[config.mk]
export PLATFORM = asap7
export DESIGN_NAME = sec_lowest_sched
export DESIGN_NICKNAME = d
export VERILOG_FILES = /design/src/rtl/sec_lowest_sched.sv
export SDC_FILE = /design/constraint.sdc
export NUM_CORES = 1
export LEC_CHECK = 0
export BUFFER_PORTS_ARGS = -buffer_cell BUFx2_ASAP7_75t_R
export CORE_ASPECT_RATIO = 0.5
export CORE_MARGIN = 1.5
export CORE_UTILIZATION = 30
export CORNER = TC
export CTS_BUF_LIST = BUFx4_ASAP7_75t_R
export CTS_CLUSTER_SIZE = 20
export DETAILED_ROUTE_END_ITERATION = 6
export PLACE_DENSITY = 0.58
export RECOVER_POWER = 50
export SLEW_MARGIN = 20
export SYNTH_ARGS = -nofsm -noshare
export SYNTH_HDL_FRONTEND = slang
export SYNTH_SLANG_ARGS = --single-unit
export TNS_END_PERCENT = 100
[constraint.sdc]
# times in ps, capacitances in fF
create_clock -name clk -period 640 [get_ports clk]
set_input_delay 64 -clock clk [delete_from_list [all_inputs] [get_ports clk]]
set_output_delay 64 -clock clk [all_outputs]
set_load 1 [all_outputs]
[src/rtl/sec_lowest_sched.sv]
// sec_lowest_sched: round-robin frame scheduler that time-shares one
// second-lowest-value core among N_CH framed 16-bit sample streams.
// Each grant covers a whole frame: the core is cleared, the frame is
// streamed through a register stage, and the core result is returned with
// channel id, beat count and a degenerate-frame flag.
// Optional feature macro: SEC_LOWEST_SCHED_TIMEOUT_EN (mid-frame stall timeout).
//
// Handshakes: a beat moves on s_* only at a posedge where s_valid[i] and
// s_ready[i] are both high; a result moves at a posedge where res_valid and
// res_ready are both high. s_ready and res_valid are registered and never
// depend combinationally on s_valid or res_ready.
module sec_lowest_sched #(
  parameter int N_CH           = 4,
  parameter int CLR_CYCLES     = 2,
  parameter int TIMEOUT_CYCLES = 64,
  parameter int CW             = $clog2(N_CH)
) (
  input  logic               clk,
  input  logic               rst,
  input  logic [N_CH-1:0]    s_valid,
  input  logic [16*N_CH-1:0] s_data,
  input  logic [N_CH-1:0]    s_last,
  output logic [N_CH-1:0]    s_ready,
  output logic               core_rst_n,
  output logic               core_valid,
  output logic [15:0]        core_data,
  input  logic [15:0]        core_second_lowest,
  output logic               res_valid,
  input  logic               res_ready,
  output logic [15:0]        res_data,
  output logic [CW-1:0]      res_chan,
  output logic [15:0]        res_count,
  output logic               res_degenerate,
  output logic               res_abort,
  output logic               busy,
  output logic [2:0]         state_dbg
);

  typedef enum logic [2:0] {
    IDLE   = 3'd0,
    CLEAR  = 3'd1,
    STREAM = 3'd2,
    DRAIN1 = 3'd3,
    DRAIN2 = 3'd4,
    RESULT = 3'd5
  } state_t;

  state_t        state;
  logic [CW-1:0] rr_ptr;
  logic [CW-1:0] pick;
  logic [CW-1:0] pick_next;
  logic [CW:0]   idx;
  logic          found;
  logic          accept;
  logic [15:0]   cur_data;
  logic          cur_last;
  logic [15:0]   clr_cnt;
  logic [15:0]   first_q;
  logic          differs;

  assign busy      = (state != IDLE);
  assign state_dbg = state;

  // s_ready is one-hot only in STREAM, so this is the granted channel's handshake
  assign accept = (state == STREAM) && |(s_valid & s_ready);

  // Round-robin search starting at rr_ptr for the first requesting channel
  always_comb begin
    found = 1'b0;
    pick  = rr_ptr;
    idx   = '0;
    for (int i = 0; i < N_CH; i++) begin
      idx = {1'b0, rr_ptr} + (CW+1)'(i);
      if (idx >= (CW+1)'(N_CH)) idx = idx - (CW+1)'(N_CH);
      if (!found && s_valid[idx[CW-1:0]]) begin
        found = 1'b1;
        pick  = idx[CW-1:0];
      end
    end
    pick_next = (pick == CW'(N_CH - 1)) ? '0 : pick + CW'(1);
  end

  // Select the granted channel's beat data and last flag
  always_comb begin
    cur_data = s_data[15:0];
    cur_last = s_last[0];
    for (int i = 0; i < N_CH; i++) begin
      if (res_chan == CW'(i)) begin
        cur_data = s_data[16*i +: 16];
        cur_last = s_last[i];
      end
    end
  end

`ifdef SEC_LOWEST_SCHED_TIMEOUT_EN
  logic        cur_valid;
  logic [15:0] idle_cnt;
  logic        abort_q;
  assign cur_valid = s_valid[res_chan];
  assign res_abort = abort_q;
`else
  assign res_abort = 1'b0;
`endif

  // Frame FSM with registered outputs
  always_ff @(posedge clk or posedge rst) begin
    if (rst) begin
      state          <= IDLE;
      rr_ptr         <= '0;
      s_ready        <= '0;
      core_rst_n     <= 1'b0;
      core_valid     <= 1'b0;
      core_data      <= '0;
      res_valid      <= 1'b0;
      res_data       <= '0;
      res_chan       <= '0;
      res_count      <= '0;
      res_degenerate <= 1'b0;
      clr_cnt        <= '0;
      first_q        <= '0;
      differs        <= 1'b0;
`ifdef SEC_LOWEST_SCHED_TIMEOUT_EN
      idle_cnt       <= '0;
      abort_q        <= 1'b0;
`endif
    end else begin
      core_valid <= 1'b0;
      case (state)
        IDLE: begin
          core_rst_n <= 1'b1;
          if (found) begin
            res_chan       <= pick;
            rr_ptr         <= pick_next;
            res_count      <= '0;
            res_data       <= '0;
            res_degenerate <= 1'b0;
            differs        <= 1'b0;
            clr_cnt        <= '0;
            core_rst_n     <= 1'b0;
            state          <= CLEAR;
`ifdef SEC_LOWEST_SCHED_TIMEOUT_EN
            idle_cnt       <= '0;
            abort_q        <= 1'b0;
`endif
          end
        end
        CLEAR: begin
          if (clr_cnt == 16'(CLR_CYCLES - 1)) begin
            core_rst_n <= 1'b1;
            s_ready    <= N_CH'(1) << res_chan;
            state      <= STREAM;
          end else begin
            clr_cnt <= clr_cnt + 16'd1;
          end
        end
        STREAM: begin
          if (accept) begin
            core_valid <= 1'b1;
            core_data  <= cur_data;
            if (res_count != 16'hFFFF) res_count <= res_count + 16'd1;
            if (res_count == 16'd0) first_q <= cur_data;
            else if (cur_data != first_q) differs <= 1'b1;
            if (cur_last) begin
              s_ready <= '0;
              state   <= DRAIN1;
            end
          end
`ifdef SEC_LOWEST_SCHED_TIMEOUT_EN
          if (accept) begin
            idle_cnt <= '0;
          end else if (!cur_valid) begin
            if (idle_cnt == 16'(TIMEOUT_CYCLES - 1)) begin
              abort_q <= 1'b1;
              s_ready <= '0;
              state   <= DRAIN1;
            end else begin
              idle_cnt <= idle_cnt + 16'd1;
            end
          end
`endif
        end
        DRAIN1: state <= DRAIN2;
        DRAIN2: begin
          res_data       <= differs ? core_second_lowest : 16'hFFFF;
          res_degenerate <= ~differs;
          res_valid      <= 1'b1;
          state          <= RESULT;
        end
        RESULT: begin
          if (res_ready) begin
            res_valid <= 1'b0;
            state     <= IDLE;
          end
        end
        default: state <= IDLE;
      endcase
    end
  end

endmodule

[asap7_excerpts/config.mk]
# Some lines of asap7/config.mk
# The design's config.mk overrides what is set with ?=.
export DONT_USE_CELLS          = *x1p*_ASAP7* *xp*_ASAP7*
export DONT_USE_CELLS          += SDF* ICG*
export IO_PLACER_H             ?= M4
export IO_PLACER_V             ?= M5
export MIN_ROUTING_LAYER       ?= M2
export MIN_CLK_ROUTING_LAYER   ?= M4
export MAX_ROUTING_LAYER       ?= M7
[asap7_excerpts/tech.lef]
# Some lines of asap7/lef/asap7_tech_1x_201209.lef
LAYER M2
  TYPE ROUTING ;
  DIRECTION HORIZONTAL ;
  WIDTH 0.018 ;
  PITCH 0.045 0.036 ;
END M2
LAYER M3
  TYPE ROUTING ;
  DIRECTION VERTICAL ;
  PITCH 0.036 ;
  WIDTH 0.018 ;
END M3
LAYER M4
  TYPE ROUTING ;
  DIRECTION HORIZONTAL ;
  PITCH 0.048 ;
  WIDTH 0.024 ;
END M4
LAYER M5
  TYPE ROUTING ;
  DIRECTION VERTICAL ;
  PITCH 0.048 ;
  WIDTH 0.024 ;
END M5
LAYER M6
  TYPE ROUTING ;
  DIRECTION HORIZONTAL ;
  PITCH 0.064 ;
  WIDTH 0.032 ;
END M6
LAYER M7
  TYPE ROUTING ;
  DIRECTION VERTICAL ;
  PITCH 0.064 ;
  WIDTH 0.032 ;
  TYPE ROUTING ;
  DIRECTION VERTICAL ;
END M7
# Some lines of asap7/lef/asap7sc7p5t_28_R_1x_220121a.lef
SITE asap7sc7p5t
  CLASS CORE ;
  SIZE 0.054 BY 0.270 ;
END asap7sc7p5t
[asap7_excerpts/setRC.tcl]
# Some lines of asap7/setRC.tcl
# Resistance in kohm and capacitance in fF, per um of wire. Final timing uses extracted values instead.
set_layer_rc -layer M2 -resistance 4.62311E-02 -capacitance 1.84542E-01
set_layer_rc -layer M3 -resistance 3.63251E-02 -capacitance 1.53955E-01
set_layer_rc -layer M4 -resistance 2.03083E-02 -capacitance 1.89434E-01
set_layer_rc -layer M5 -resistance 1.93005E-02 -capacitance 1.71593E-01
set_layer_rc -layer M6 -resistance 1.18619E-02 -capacitance 1.76146E-01
set_layer_rc -layer M7 -resistance 1.25311E-02 -capacitance 1.47030E-01
set_wire_rc -signal -resistance 3.23151E-02 -capacitance 1.73323E-01
set_wire_rc -clock -resistance 5.13971E-02 -capacitance 1.44549E-01
[asap7_excerpts/cells.lib]
/* Excerpt of the cell library that the flow read, with its values unchanged. It holds, for a
   selection of cell families, the type with the most total area after synthesis of run 1. It also
   covers part of the worst setup path after layout of run 1. Some of that path's arcs have their
   delay table, with only the index points near the path's slews and loads. Of an arc's conditions,
   only those that set its delay on the path are kept. Further tables are examples, with their first
   few index points only. Units and nominal conditions, the same in each file, are given once. Other
   cells, attributes and tables are omitted. */
/* asap7/lib/NLDM/asap7sc7p5t_AO_RVT_TT_nldm_211120.lib.gz */
library (asap7sc7p5t_AO_RVT_TT_nldm_211120) {
  delay_model : table_lookup;
  capacitive_load_unit (1,ff);
  leakage_power_unit : "1pW";
  time_unit : "1ps";
  voltage_unit : "1V";
  nom_temperature : 25;
  nom_voltage : 0.7;
  operating_conditions (PVT_0P7V_25C) {
    process : 1;
    temperature : 25;
    voltage : 0.7;
  }
  lu_table_template (delay_template_7x7_x1) {
    variable_1 : input_net_transition;
    variable_2 : total_output_net_capacitance;
  }
  cell (AO21x1_ASAP7_75t_R) {
    area : 0.08748;
    leakage_power () {
      value : 121.333;
    }
    pin (Y) {
      direction : output;
      function : "(A1 * A2) + (B)";
      max_capacitance : 46.08;
    }
    pin (A1) {
      direction : input;
      capacitance : 0.556025;
    }
    pin (A2) {
      direction : input;
      capacitance : 0.57002;
    }
    pin (B) {
      direction : input;
      capacitance : 0.570737;
    }
  }
  cell (AO32x1_ASAP7_75t_R) {
    area : 0.11664;
    pin (Y) {
      direction : output;
      function : "(A1 * A2 * A3) + (B1 * B2)";
      max_capacitance : 46.08;
      timing () {
        related_pin : "A3";
        timing_sense : positive_unate;
        timing_type : combinational;
        when : "(A1 * A2 * B1 * !B2)";
        cell_fall (delay_template_7x7_x1) {
          index_1 ("20, 40");
          index_2 ("0.72, 1.44");
          values ( \
            "33.9202, 37.3671", \
            "39.0819, 42.5311" \
          );
        }
      }
    }
    pin (A1) {
      direction : input;
      capacitance : 0.502399;
    }
    pin (A2) {
      direction : input;
      capacitance : 0.416872;
    }
    pin (A3) {
      direction : input;
      capacitance : 0.465327;
    }
    pin (B1) {
      direction : input;
      capacitance : 0.443051;
    }
    pin (B2) {
      direction : input;
      capacitance : 0.401133;
    }
  }
}
/* asap7/lib/NLDM/asap7sc7p5t_INVBUF_RVT_TT_nldm_220122.lib.gz */
library (asap7sc7p5t_INVBUF_RVT_TT_nldm_211120) {
  lu_table_template (delay_template_7x7_x1) {
    variable_1 : input_net_transition;
    variable_2 : total_output_net_capacitance;
  }
  cell (BUFx3_ASAP7_75t_R) {
    area : 0.08748;
    pin (Y) {
      direction : output;
      function : "A";
      max_capacitance : 92.16;
      timing () {
        related_pin : "A";
        timing_sense : positive_unate;
        timing_type : combinational;
        cell_rise (delay_template_7x7_x1) {
          index_1 ("20, 40, 80");
          index_2 ("23.04, 46.08, 92.16");
          values ( \
            "50.1283, 80.6707, 141.619", \
            "55.5787, 85.9752, 146.954", \
            "62.842, 93.3083, 154.336" \
          );
        }
      }
    }
    pin (A) {
      direction : input;
      capacitance : 0.62959;
    }
  }
  cell (INVx1_ASAP7_75t_R) {
    area : 0.04374;
    leakage_power () {
      value : 51.1588;
    }
    pin (Y) {
      direction : output;
      function : "!A";
      max_capacitance : 46.08;
    }
    pin (A) {
      direction : input;
      capacitance : 0.619928;
    }
  }
}
/* asap7/lib/NLDM/asap7sc7p5t_OA_RVT_TT_nldm_211120.lib.gz */
library (asap7sc7p5t_OA_RVT_TT_nldm_211120) {
  lu_table_template (delay_template_7x7_x1) {
    variable_1 : input_net_transition;
    variable_2 : total_output_net_capacitance;
  }
  cell (OA211x2_ASAP7_75t_R) {
    area : 0.11664;
    pin (Y) {
      direction : output;
      function : "(A1 * B * C) + (A2 * B * C)";
      max_capacitance : 92.16;
      timing () {
        related_pin : "B";
        timing_sense : positive_unate;
        timing_type : combinational;
        when : "(A1 * A2 * C)";
        cell_fall (delay_template_7x7_x1) {
          index_1 ("10, 20, 40, 80");
          index_2 ("1.44, 2.88");
          values ( \
            "36.8354, 40.8781", \
            "40.1358, 44.159", \
            "47.7278, 51.6978", \
            "61.6576, 65.7377" \
          );
        }
      }
    }
    pin (A1) {
      direction : input;
      capacitance : 0.488092;
    }
    pin (A2) {
      direction : input;
      capacitance : 0.516908;
    }
    pin (B) {
      direction : input;
      capacitance : 0.393812;
    }
    pin (C) {
      direction : input;
      capacitance : 0.404454;
    }
  }
  cell (OA21x2_ASAP7_75t_R) {
    area : 0.10206;
    leakage_power () {
      value : 177.822;
    }
    pin (Y) {
      direction : output;
      function : "(A1 * B) + (A2 * B)";
      max_capacitance : 92.16;
    }
    pin (A1) {
      direction : input;
      capacitance : 0.554684;
    }
    pin (A2) {
      direction : input;
      capacitance : 0.584891;
    }
    pin (B) {
      direction : input;
      capacitance : 0.572654;
    }
  }
}
/* asap7/lib/NLDM/asap7sc7p5t_SEQ_RVT_TT_nldm_220123.lib */
library (asap7sc7p5t_SEQ_RVT_TT_nldm_220123) {
  power_lut_template (passive_power_template_7x1) {
    variable_1 : input_transition_time;
  }
  cell (DFFASRHQNx1_ASAP7_75t_R) {
    area : 0.37908;
    leakage_power () {
      value : 288.555;
    }
    pin (QN) {
      direction : output;
      function : "IQN";
      max_capacitance : 46.08;
    }
    pin (CLK) {
      direction : input;
      capacitance : 0.462899;
      internal_power () {
        when : "(!D * !RESETN * !SETN * !QN)";
        rise_power (passive_power_template_7x1) {
          index_1 ("5, 10, 20");
          values ( \
            "0.267014, 0.264108, 0.259228" \
          );
        }
      }
    }
    pin (D) {
      direction : input;
      capacitance : 0.561679;
    }
    pin (RESETN) {
      direction : input;
      capacitance : 0.73979;
    }
    pin (SETN) {
      direction : input;
      capacitance : 1.07945;
    }
    ff (IQN,IQNN) {
      clear : "!SETN";
      clocked_on : "CLK";
      next_state : "!D";
      preset : "!RESETN";
    }
  }
}
/* asap7/lib/NLDM/asap7sc7p5t_SIMPLE_RVT_TT_nldm_211120.lib.gz */
library (asap7sc7p5t_SIMPLE_RVT_TT_nldm_211120) {
  lu_table_template (delay_template_7x7_x1) {
    variable_1 : input_net_transition;
    variable_2 : total_output_net_capacitance;
  }
  cell (NAND2x1_ASAP7_75t_R) {
    area : 0.08748;
    pin (Y) {
      direction : output;
      function : "(!A) + (!B)";
      max_capacitance : 46.08;
      timing () {
        related_pin : "A";
        timing_sense : negative_unate;
        timing_type : combinational;
        cell_fall (delay_template_7x7_x1) {
          index_1 ("40, 80, 160, 320");
          index_2 ("1.44, 2.88, 5.76");
          values ( \
            "16.3091, 21.5071, 30.6774", \
            "20.5129, 27.1652, 38.1793", \
            "25.0875, 34.4201, 48.9438", \
            "28.5903, 42.0332, 62.3251" \
          );
        }
      }
    }
    pin (A) {
      direction : input;
      capacitance : 0.990183;
    }
    pin (B) {
      direction : input;
      capacitance : 0.990331;
    }
  }
  cell (NOR2x1_ASAP7_75t_R) {
    area : 0.08748;
    leakage_power () {
      value : 82.0628;
    }
    pin (Y) {
      direction : output;
      function : "(!A * !B)";
      max_capacitance : 46.08;
    }
    pin (A) {
      direction : input;
      capacitance : 1.00136;
    }
    pin (B) {
      direction : input;
      capacitance : 1.01718;
    }
  }
}
== Use of the excerpt's cells after synthesis of run 1 ==
Instances and area
  DFFASRHQNx1: number 96, area of all instances 36.392 sq um
  AO21x1: number 76, area of all instances 6.648 sq um
  NOR2x1: number 65, area of all instances 5.686 sq um
  INVx1: number 97, area of all instances 4.243 sq um
  OA21x2: number 37, area of all instances 3.776 sq um
  NAND2x1: number 32, area of all instances 2.799 sq um
  OA211x2: number 15, area of all instances 1.750 sq um
  AO32x1: number 8, area of all instances 0.933 sq um
  BUFx3: number 4, area of all instances 0.350 sq um
  types not in the excerpt (25): number 255, area of all instances 27.119 sq um
  all cells: number 685, area of all instances 89.696 sq um

== Cell delays on the worst setup path of the routed design of run 1 ==
Loads are pin plus wire capacitance. Wire resistance can move a delay away from a plain table lookup.
Start of the path
  path type: reg-to-reg
  launch clock arrival: 67.4 ps
Arc by arc
  DFFASRHQNx1: timing arc CLK to QN, transitions rise to rise, input wire delay 0.0 ps, input slew 27.3 ps, fanout 2, output load 2.05 fF, cell delay 67.1 ps
  BUFx3: timing arc A to Y, transitions rise to rise, input wire delay 0.1 ps, input slew 32.2 ps, fanout 54, output load 40.94 fF, cell delay 63.3 ps
  NAND2x1: timing arc A to Y, transitions rise to fall, input wire delay 27.5 ps, input slew 160.0 ps, fanout 2, output load 1.81 fF, cell delay 27.4 ps
  OA211x2: timing arc B to Y, transitions fall to fall, input wire delay 0.1 ps, input slew 33.6 ps, fanout 2, output load 1.82 fF, cell delay 46.3 ps
  AO21x1: timing arc B to Y, transitions fall to fall, input wire delay 0.1 ps, input slew 18.7 ps, fanout 1, output load 0.71 fF, cell delay 24.2 ps
  AO222x2: timing arc A2 to Y, transitions fall to fall, input wire delay 0.1 ps, input slew 10.9 ps, fanout 1, output load 0.60 fF, cell delay 42.5 ps
  OR4x1: timing arc D to Y, transitions fall to fall, input wire delay 0.0 ps, input slew 14.3 ps, fanout 1, output load 0.60 fF, cell delay 37.8 ps
  OR5x1: timing arc E to Y, transitions fall to fall, input wire delay 0.0 ps, input slew 12.9 ps, fanout 1, output load 1.43 fF, cell delay 51.4 ps
  AO32x1: timing arc A3 to Y, transitions fall to fall, input wire delay 0.3 ps, input slew 21.7 ps, fanout 1, output load 0.67 fF, cell delay 34.1 ps
At the end point
  arrival: 489.9 ps
  required time: 706.3 ps
  path slack: 216.4 ps

==> results of run 1 <==
-- state kept, by name, indices dropped and copies added (netlist names) --
signal	flops
res_data	16
res_valid	1
s_ready	4
differs	1
res_count	16
res_degenerate	1
core_rst_n	1
rr_ptr	2
res_chan	2
core_valid	1
clr_cnt	16
first_q	16
state_dbg	3
core_data	16
-- power breakdown --
group          total [mW]  switching, mW  leakage, nW  internal [mW]
clock              0.0930         0.0599         1.59         0.0331
combinational       0.523          0.271         56.4          0.251
sequential          0.280         0.0595         16.0          0.221
-- tightest hold or removal path: stages --
cell and delay (ps):
BUFx2 15, NOR2x1 10, OAI22x1 9
-- kinds of logic after synthesis --
kind of cell	Yosys count	synth area share, %
XOR/XNOR	10	1.788
other	2	0.09753
buffers and inverters	140	8.274
AND/OR/NAND/NOR	217	22.56
AO/OA/AOI/OAI	220	26.71
flip-flops	96	40.57
-- routing by layer --
| metal | global-route usage, % | wire length, µm | up-vias |
|---|---|---|---|
| M4 | 2.156 | 151 | 131 |
| M3 | 12.89 | 1069 | 345 |
| M6 | 0 | 0 | 0 |
| M7 | 0 | 0 | - |
| M1 | - | - | 2664 |
| M5 | 2.712 | 149 | 0 |
| M2 | 12.93 | 783 | 3758 |
-- path summary, 6_finish.rpt --
check,startpoint,slack [ps],endpoint
worst min-delay path,core_second_lowest[8],10,res_data[8]
worst max register to register,res_chan[1],216,differs
max in group asynchronous,rst,277,res_count[2]
min in group asynchronous,rst,137,core_valid
worst min register to register,res_valid,56,res_valid
worst max-delay path,res_chan[1],216,differs
-- area by class of cell --
type | instances | area (µm²) | share of cell area (%)
tie | 97 | 4.243 | 3.992
timing repair buffer | 158 | 11.58 | 10.89
clock buffer | 11 | 1.123 | 1.056
tap | 88 | 2.566 | 2.415
clock inverter | 4 | 0.2770 | 0.2607
inverter | 98 | 4.301 | 4.047
sequential | 96 | 36.39 | 34.24
multi-input combinational | 447 | 45.80 | 43.09
-- layout by cell type (no fill, tap or decap), drive strengths merged, types with 15 or more instances in the layout --
cell / instances
AND2: 35
AO21: 76
DFFASRHQN: 96
AOI21: 27
TIEHI: 96
NAND2: 32
OAI22: 18
INV: 102
BUF: 169
NOR2: 65
OR3: 21
OA21: 37
OA211: 15
OAI21: 29
-- per-stage QoR --
stage                     hold WS, ps  utilization (%)  total power, mW  instances  instance area (µm²)
after floorplan                 55.08                -           0.7249        780                93.85
after global placement          56.70            36.16           0.8084        983                104.8
after global routing            1.523            36.65           0.9424        999                106.3
after CTS                       6.533            36.64           0.9040        998                106.2
after detailed placement        57.52            36.16           0.8112        983                104.8
final                           10.49            36.65           0.8959        999                106.3
-- repair_timing --
item                      in CTS  in global routing
hold buffers                   0                  1
hold endpoints to repair       0                  1
gates resized for setup        0                  0
==> impl_metrics.tcl, run 1 <==
set metrics [dict create \
    status "complete, but fails checks" \
    violations "max-capacitance violations, max-slew violations" \
    antennaDiodeCount 0 \
    crit_type "reg2reg" \
    p_leak_nw 74.00 \
    drt-total-wl_um 2153 \
    path_max_fanout 54 \
    ys_ff_latch 96 \
    worst_slew_pin_slew_ps 528.9 \
    grt_overflow 0 \
    crit_family "compound AO/OA/AOI/OAI gates" \
    clk_pin_slew_ps 28 \
    r2r_cells 8 \
    grt_first_pass_wirelength_um 3389 \
    post-place-ws_ps 221.6 \
    area_growth_pct 18.48 \
    max-cap-violations 1 \
    crit_buf_inv 1 \
    max-slew-margin-rel_pct -65.29 \
    powerDensity_nw_per_um2 8430 \
    synth_top_cells_by_count "97 x INVx1, 96 x DFFASRHQNx1, 76 x AO21x1" \
    synth.distinct_cells 34 \
    end_kind "register" \
    numPortBuffers 152 \
    slowest_stage "DFFASRHQNx1" \
    synthFlopType "DFFASRHQNx1" \
    layout_worst_path_cycle_share_pct 66.19 \
    synth_top_cell_by_area "DFFASRHQNx1" \
    fin_nets 998 \
    cts_tree "done" \
    post-cts-setup-buffers 0 \
    holdPathStages 3 \
    core_um2 290.0 \
    layout_setup_ws_ps 216.4 \
    drc_errors 0 \
    worstPathArrival_ps 490 \
    ys_warn_count 1 \
    rows 44 \
    cp_cell_sequence "BUFx3 -> NAND2x1 -> OA211x2 -> AO21x1 -> AO222x2 -> OR4x1 -> OR5x1 -> AO32x1" \
    grt_max_degree 61 \
    drt_iter0_drc 139 \
    synthCells 685 \
    period_minus_slack_ps 423.6 \
    tns_ps 0 \
    cp-start-kind "register" \
    yosysSeqAreaShare_pct 40.57 \
    netlist_area_um2 89.70 \
    routabilityCongestion 0.5464 \
    ir_drop_uv 2023 \
    clk_latency_ps 69 \
    min_path_type "in2reg" \
    clock_skew_ps 4.459 \
    fp.dieArea_um2 418.0 \
    grt_pass1_vias 6498 \
    max_freq_ghz 2.361 \
    wl_per_cell_um 2.155 \
    track_usage_pct 6.297 \
    die_x_um 27.45 \
    cts_buffers 9 \
    yosysMostFrequentCell "INVx1" \
    dp_hpwl_um 1622 \
    cp.required_ps 706 \
    nFillCells 1502 \
    postRouteAntennaNets 0 \
    num_vias 6898 \
    postSynthAreaPerCell_um2 0.1309 \
    avgViaCountPerCell 6.905 \
    htree_levels 3 \
    cts-root-buf "BUFx4" \
    initial_core_util_pct 30.93 \
    netlist.area_leader.share_pct 40.57 \
    crit_path_max_incr_delay_ps 67 \
    crit_cells 8 \
    netlist_top_cells_area "DFFASRHQNx1 41%, AO21x1 7.4%, NOR2x1 6.3%" \
    die_h_um 15.23 \
    setup_viol 0 \
    clock_sinks 96 \
    slew_viol_final 61 \
    rsz0062_at_grt "false" \
    drtPass1Iterations 3 \
    clk_path_buf_depth 2 \
    drive_above_1_share_pct 31.39 \
    hold_viol_final 0 \
    synthArstFlopShare_pct 100.0 \
    ios 154 \
]
Power figures use the tool's default switching activity.
==> inputs of run 2 (changes only) <==
==> constraint.sdc (replaced) <==
# times in ps, capacitances in fF
create_clock -name clk -period 430 [get_ports clk]
set_input_delay 43 -clock clk [delete_from_list [all_inputs] [get_ports clk]]
set_output_delay 43 -clock clk [all_outputs]
set_load 1 [all_outputs]
==> run 2 against run 1 <==
Against the previous run: the flow still finishes with violations (max-capacitance violations, max-slew violations); clock power is 46% higher; clock-buffer cell count is 2 lower; die area stayed put; hold slack worse by 3.8 ps; critical endpoint unchanged; largest cell class unchanged.
==> impl_metrics.tcl, run 2 (same netlist as run 1, synthesis figures left out) <==
set metrics [dict create \
    ios 154 \
    core_um2 290.0 \
    die_x_um 27.45 \
    tns_ps 0 \
    drive_above_1_share_pct 33.30 \
    r2r_slack_ps 44 \
    layout_setup_ws_ps 43.77 \
    numPortBuffers 152 \
    layout_worst_path_cycle_share_pct 89.82 \
    startpoint "res_chan[1]" \
    max-slew-margin-rel_pct -69.55 \
    crit_type "reg2reg" \
    max_freq_ghz 2.589 \
    worstReg2RegStart "res_chan[1]" \
    violations "max-capacitance violations, max-slew violations" \
    cts_buffers 9 \
    final_common_cell "BUFx2" \
    grt_overflow 0 \
    dp_cells 993 \
    post-place-ws_ps 46.15 \
    nFillCells 1494 \
    wl_per_cell_um 2.113 \
    regArea_um2 36.39 \
    avgViaCountPerCell 6.918 \
    post-cts-setup-buffers 0 \
    num_vias 7091 \
    slew_viol_final 63 \
    rows 44 \
    final_core_util_pct 37.36 \
    p_leak_nw 76.57 \
    setup_viol 0 \
    clock_skew_ps 6.183 \
    period_minus_slack_ps 386.2 \
    postRouteAntennaNets 0 \
    fp.dieArea_um2 418.0 \
    fin_hold_ws_ps 6.709 \
    clock_sinks 96 \
    cts_hold_buf 16 \
    htree_levels 3 \
    drtPass1Iterations 4 \
    multiInputGateArea_um2 45.80 \
    initial_core_util_pct 30.93 \
    max-cap-violations 1 \
    r2r-end "differs" \
    worst_slew_pin_slew_ps 542.5 \
    powerDensity_nw_per_um2 12460 \
    worstPathArrival_ps 450 \
    area_growth_pct 20.79 \
    drt-total-wl_um 2166 \
    r2r_cells 8 \
    fin_nets 1023 \
    min_path_type "in2reg" \
    die_h_um 15.23 \
    drt_iter0_drc 162 \
    cts_tree "done" \
    clk_latency_ps 69 \
    cp-start-kind "register" \
    crit_end "differs" \
    cts_resized 0 \
    cp.required_ps 494 \
    grt_first_pass_wirelength_um 3420 \
    clk_path_buf_depth 2 \
    cts-root-buf "BUFx4" \
    status "complete, but fails checks" \
    ir_drop_uv 3307 \
    rsz0062_at_grt "false" \
    stdcell_count 1025 \
    layout_common_cells "170 x BUFx2, 97 x INVx1, 96 x DFFASRHQNx1, 96 x TIEHIx1, 76 x AO21x1" \
    clk_pin_slew_ps 31 \
    antennaDiodeCount 0 \
    routabilityCongestion 0.5529 \
    dp_hpwl_um 1654 \
    grt_pass1_vias 6685 \
    path_max_fanout 54 \
    drc_errors 0 \
    hold_viol_final 0 \
    grt_max_degree 63 \
    end_kind "register" \
    track_usage_pct 6.299 \
]
[run 2: critical path, stage by stage, from the launching register on]
cell         delay [ps]
DFFASRHQNx1          72
BUFx6f               44
AND2x2               35
AO21x1               29
AO32x1               35
OR5x1                42
OR4x1                39
OR5x1                43
AO32x1               35
[run 2: worst min-delay path by stage]
stage / endpoint / cells after the start / startpoint
after floorplan: res_data[0] / 2 / core_second_lowest[0]
after global routing: res_valid / 3 / res_ready
after CTS: res_valid / 3 / res_ready
after detailed placement: res_data[9] / 1 / res_data[9]
final: res_valid / 3 / res_ready
after global placement: res_data[14] / 1 / res_data[14]
[run 2: area by class of cell]
| cell class | instances | share of cell area [%] |
|---|---|---|
| multi-input combinational | 447 | 42.27 |
| sequential | 96 | 33.59 |
| timing repair buffer | 183 | 12.60 |
| inverter | 98 | 3.970 |
| tie | 97 | 3.916 |
| tap | 88 | 2.368 |
| clock buffer | 9 | 0.8478 |
| clock inverter | 7 | 0.4441 |
[run 2: report_power, final]
group          leakage [nW]  switching (mW)  internal, mW
Sequential             16.0          0.0779         0.328
Clock                  1.56          0.0920        0.0435
Combinational          59.0           0.422         0.387
Total                  76.6           0.592         0.759
[run 2: layer usage]
layer / wire, µm / vias up / share of wire [%] / track usage [%]
M1: - / 2715 / - / -
M2: 785 / 3893 / 36 / 12.80
M3: 1116 / 358 / 52 / 13.63
M4: 137 / 125 / 6.3 / 1.947
M5: 126 / 0 / 5.8 / 2.103
M6: 0 / 0 / 0 / 0
M7: 0 / - / 0 / 0
[run 2: per-stage QoR]
step / cell area [µm²] / total power, mW
2_1_floorplan: 93.85 / 1.079
3_3_place_gp: 105.9 / 1.220
3_5_place_dp: 105.9 / 1.225
4_1_cts: 108.5 / 1.361
5_1_grt: 108.3 / 1.414
6_report: 108.3 / 1.350
==> inputs of run 3 (changes only) <==
--- a/config.mk
+++ b/config.mk
@@ -14,7 +14,7 @@
 export CTS_CLUSTER_SIZE = 20
 export DETAILED_ROUTE_END_ITERATION = 6
 export PLACE_DENSITY = 0.58
-export RECOVER_POWER = 50
+export RECOVER_POWER = 100
 export SLEW_MARGIN = 20
 export SYNTH_ARGS = -nofsm -noshare
 export SYNTH_HDL_FRONTEND = slang
==> run 3 against run 2 <==
Against the previous run: the flow still finishes with violations (max-capacitance violations, max-slew violations); clock-buffer cell count is the same; critical path depth unchanged; sequential share of layout area hardly changed; setup slack worse by 7.1 ps; global-route usage stayed put; sequential cell count stayed put; design area down 0.11%; clock power about the same; total power fell by 0.19%; critical path type unchanged; via count barely moved; hold slack hardly changed; cell count unchanged.
==> impl_metrics.tcl, run 3 (same netlist as run 1, synthesis figures left out) <==
set metrics [dict create \
    grt_overflow 0 \
    p_leak_nw 76.15 \
    postRouteAntennaNets 0 \
    clk_pin_slew_ps 31 \
    status "complete, but fails checks" \
    clk_path_buf_depth 2 \
    grt_first_pass_wirelength_um 3420 \
    clock_skew_ps 6.181 \
    rows 44 \
    worst_slew_pin_slew_ps 542.8 \
    postLayoutCellArea_um2 108.2 \
    num_vias 7095 \
    wl_per_cell_um 2.112 \
    rsz0062_at_grt "false" \
    r2r_slack_ps 37 \
    tns_ps 0 \
    wl_m3_um 1115 \
    max_freq_ghz 2.543 \
    grt_pass1_vias 6685 \
    clk_latency_ps 69 \
    final_common_cell "BUFx2" \
    drt-total-wl_um 2165 \
    max-slew-margin-rel_pct -69.63 \
    setup_viol 0 \
    powerDensity_nw_per_um2 12450 \
    min_path_type "in2reg" \
    crit_type "reg2reg" \
    path_max_fanout 17 \
    cts-root-buf "BUFx4" \
    drc_errors 0 \
    fin_nets 1023 \
    die_x_um 27.45 \
    nFillCells 1496 \
    track_usage_pct 6.299 \
    numPortBuffers 152 \
    cp-start-kind "register" \
    htree_levels 3 \
    max-cap-violations 1 \
    antennaDiodeCount 0 \
    grt_max_degree 63 \
    drtPass1Iterations 4 \
    hold_viol_final 0 \
    ios 154 \
    period_minus_slack_ps 393.3 \
    drt_iter0_drc 161 \
    layout_common_cells "178 x BUFx2, 97 x INVx1, 96 x DFFASRHQNx1, 96 x TIEHIx1, 76 x AO21x1" \
    place_area_um2 105.9 \
    clock_sinks 96 \
    post-cts-setup-buffers 0 \
    regArea_um2 36.39 \
    drive_above_1_share_pct 33.30 \
    routabilityCongestion 0.5529 \
    ir_drop_uv 3307 \
    avgViaCountPerCell 6.922 \
    cts_tree "done" \
    wl_m2_um 784 \
    multiInputGateArea_um2 45.80 \
    layout_worst_path_cycle_share_pct 91.47 \
    cp.required_ps 497 \
    area_growth_pct 20.66 \
    cts_buffers 9 \
    worstPathArrival_ps 460 \
    fp.dieArea_um2 418.0 \
    initial_core_util_pct 30.93 \
    dr_wl_m4_um 139 \
    core_um2 290.0 \
    dp_hpwl_um 1654 \
    final_core_util_pct 37.32 \
    slew_viol_final 63 \
    end_kind "register" \
    die_h_um 15.23 \
    violations "max-capacitance violations, max-slew violations" \
]
-- run 3: final cells by class --
cell class / instances / area share [%]
Timing Repair Buffer: 183 / 12.50
Sequential cell: 96 / 33.63
Inverter: 98 / 3.974
Clock buffer: 9 / 0.8487
Tap cell: 88 / 2.371
Multi-Input combinational cell: 447 / 42.31
Clock inverter: 7 / 0.4446
Tie cell: 97 / 3.920
-- run 3: what timing repair did --
| item | in CTS | in global routing |
|---|---|---|
| gates resized for setup | 0 | 0 |
| hold endpoints to repair | 16 | 0 |
| hold buffers | 16 | 0 |
-- run 3: critical path: stages (launching register included) --
cell and delay, ps:
DFFASRHQNx1 67, INVx1 31, BUFx2 53, OA211x2 57, OA21x2 25, OR5x1 37
OR4x1 39, OR5x1 43, AO32x1 35
-- run 3: report_power, final --
part           switching (mW)  internal (mW)  total, mW
logic                   0.422          0.385      0.807
clock network          0.0921         0.0435      0.136
registers              0.0778          0.328      0.406
total                   0.591          0.756       1.35
-- run 3: worst paths after layout --
kind / to / cells after the start / start
setup / recovery: differs / 8 / res_chan[0]
hold / removal: res_valid / 3 / res_ready
setup reg to reg: differs / 8 / res_chan[0]
hold reg to reg: res_data[8] / 1 / res_data[8]
max in group asynchronous: core_data[12] / 3 / rst
min in group asynchronous: res_count[2] / 2 / rst
-- run 3: stage by stage --
step           total power, mW  std cells  hold WS [ps]  setup slack, ps
3_5_place_dp             1.225        993         57.38            46.15
4_1_cts                  1.361       1025         5.116            47.03
2_1_floorplan            1.079        780         49.45            38.52
6_report                 1.348       1025         6.721            36.69
3_3_place_gp             1.220        993         56.57            48.76
5_1_grt                  1.412       1025        0.9321            23.30
-- run 3: per-layer routing --
metal  up-vias  part of all wire, %  GRT usage (%)
M6           0                    0              0
M2        3890                   36          12.80
M3         365                   52          13.63
M7           -                    0              0
M1        2715                    -              -
M5           0                  5.8          2.103
M4         125                  6.4          1.947
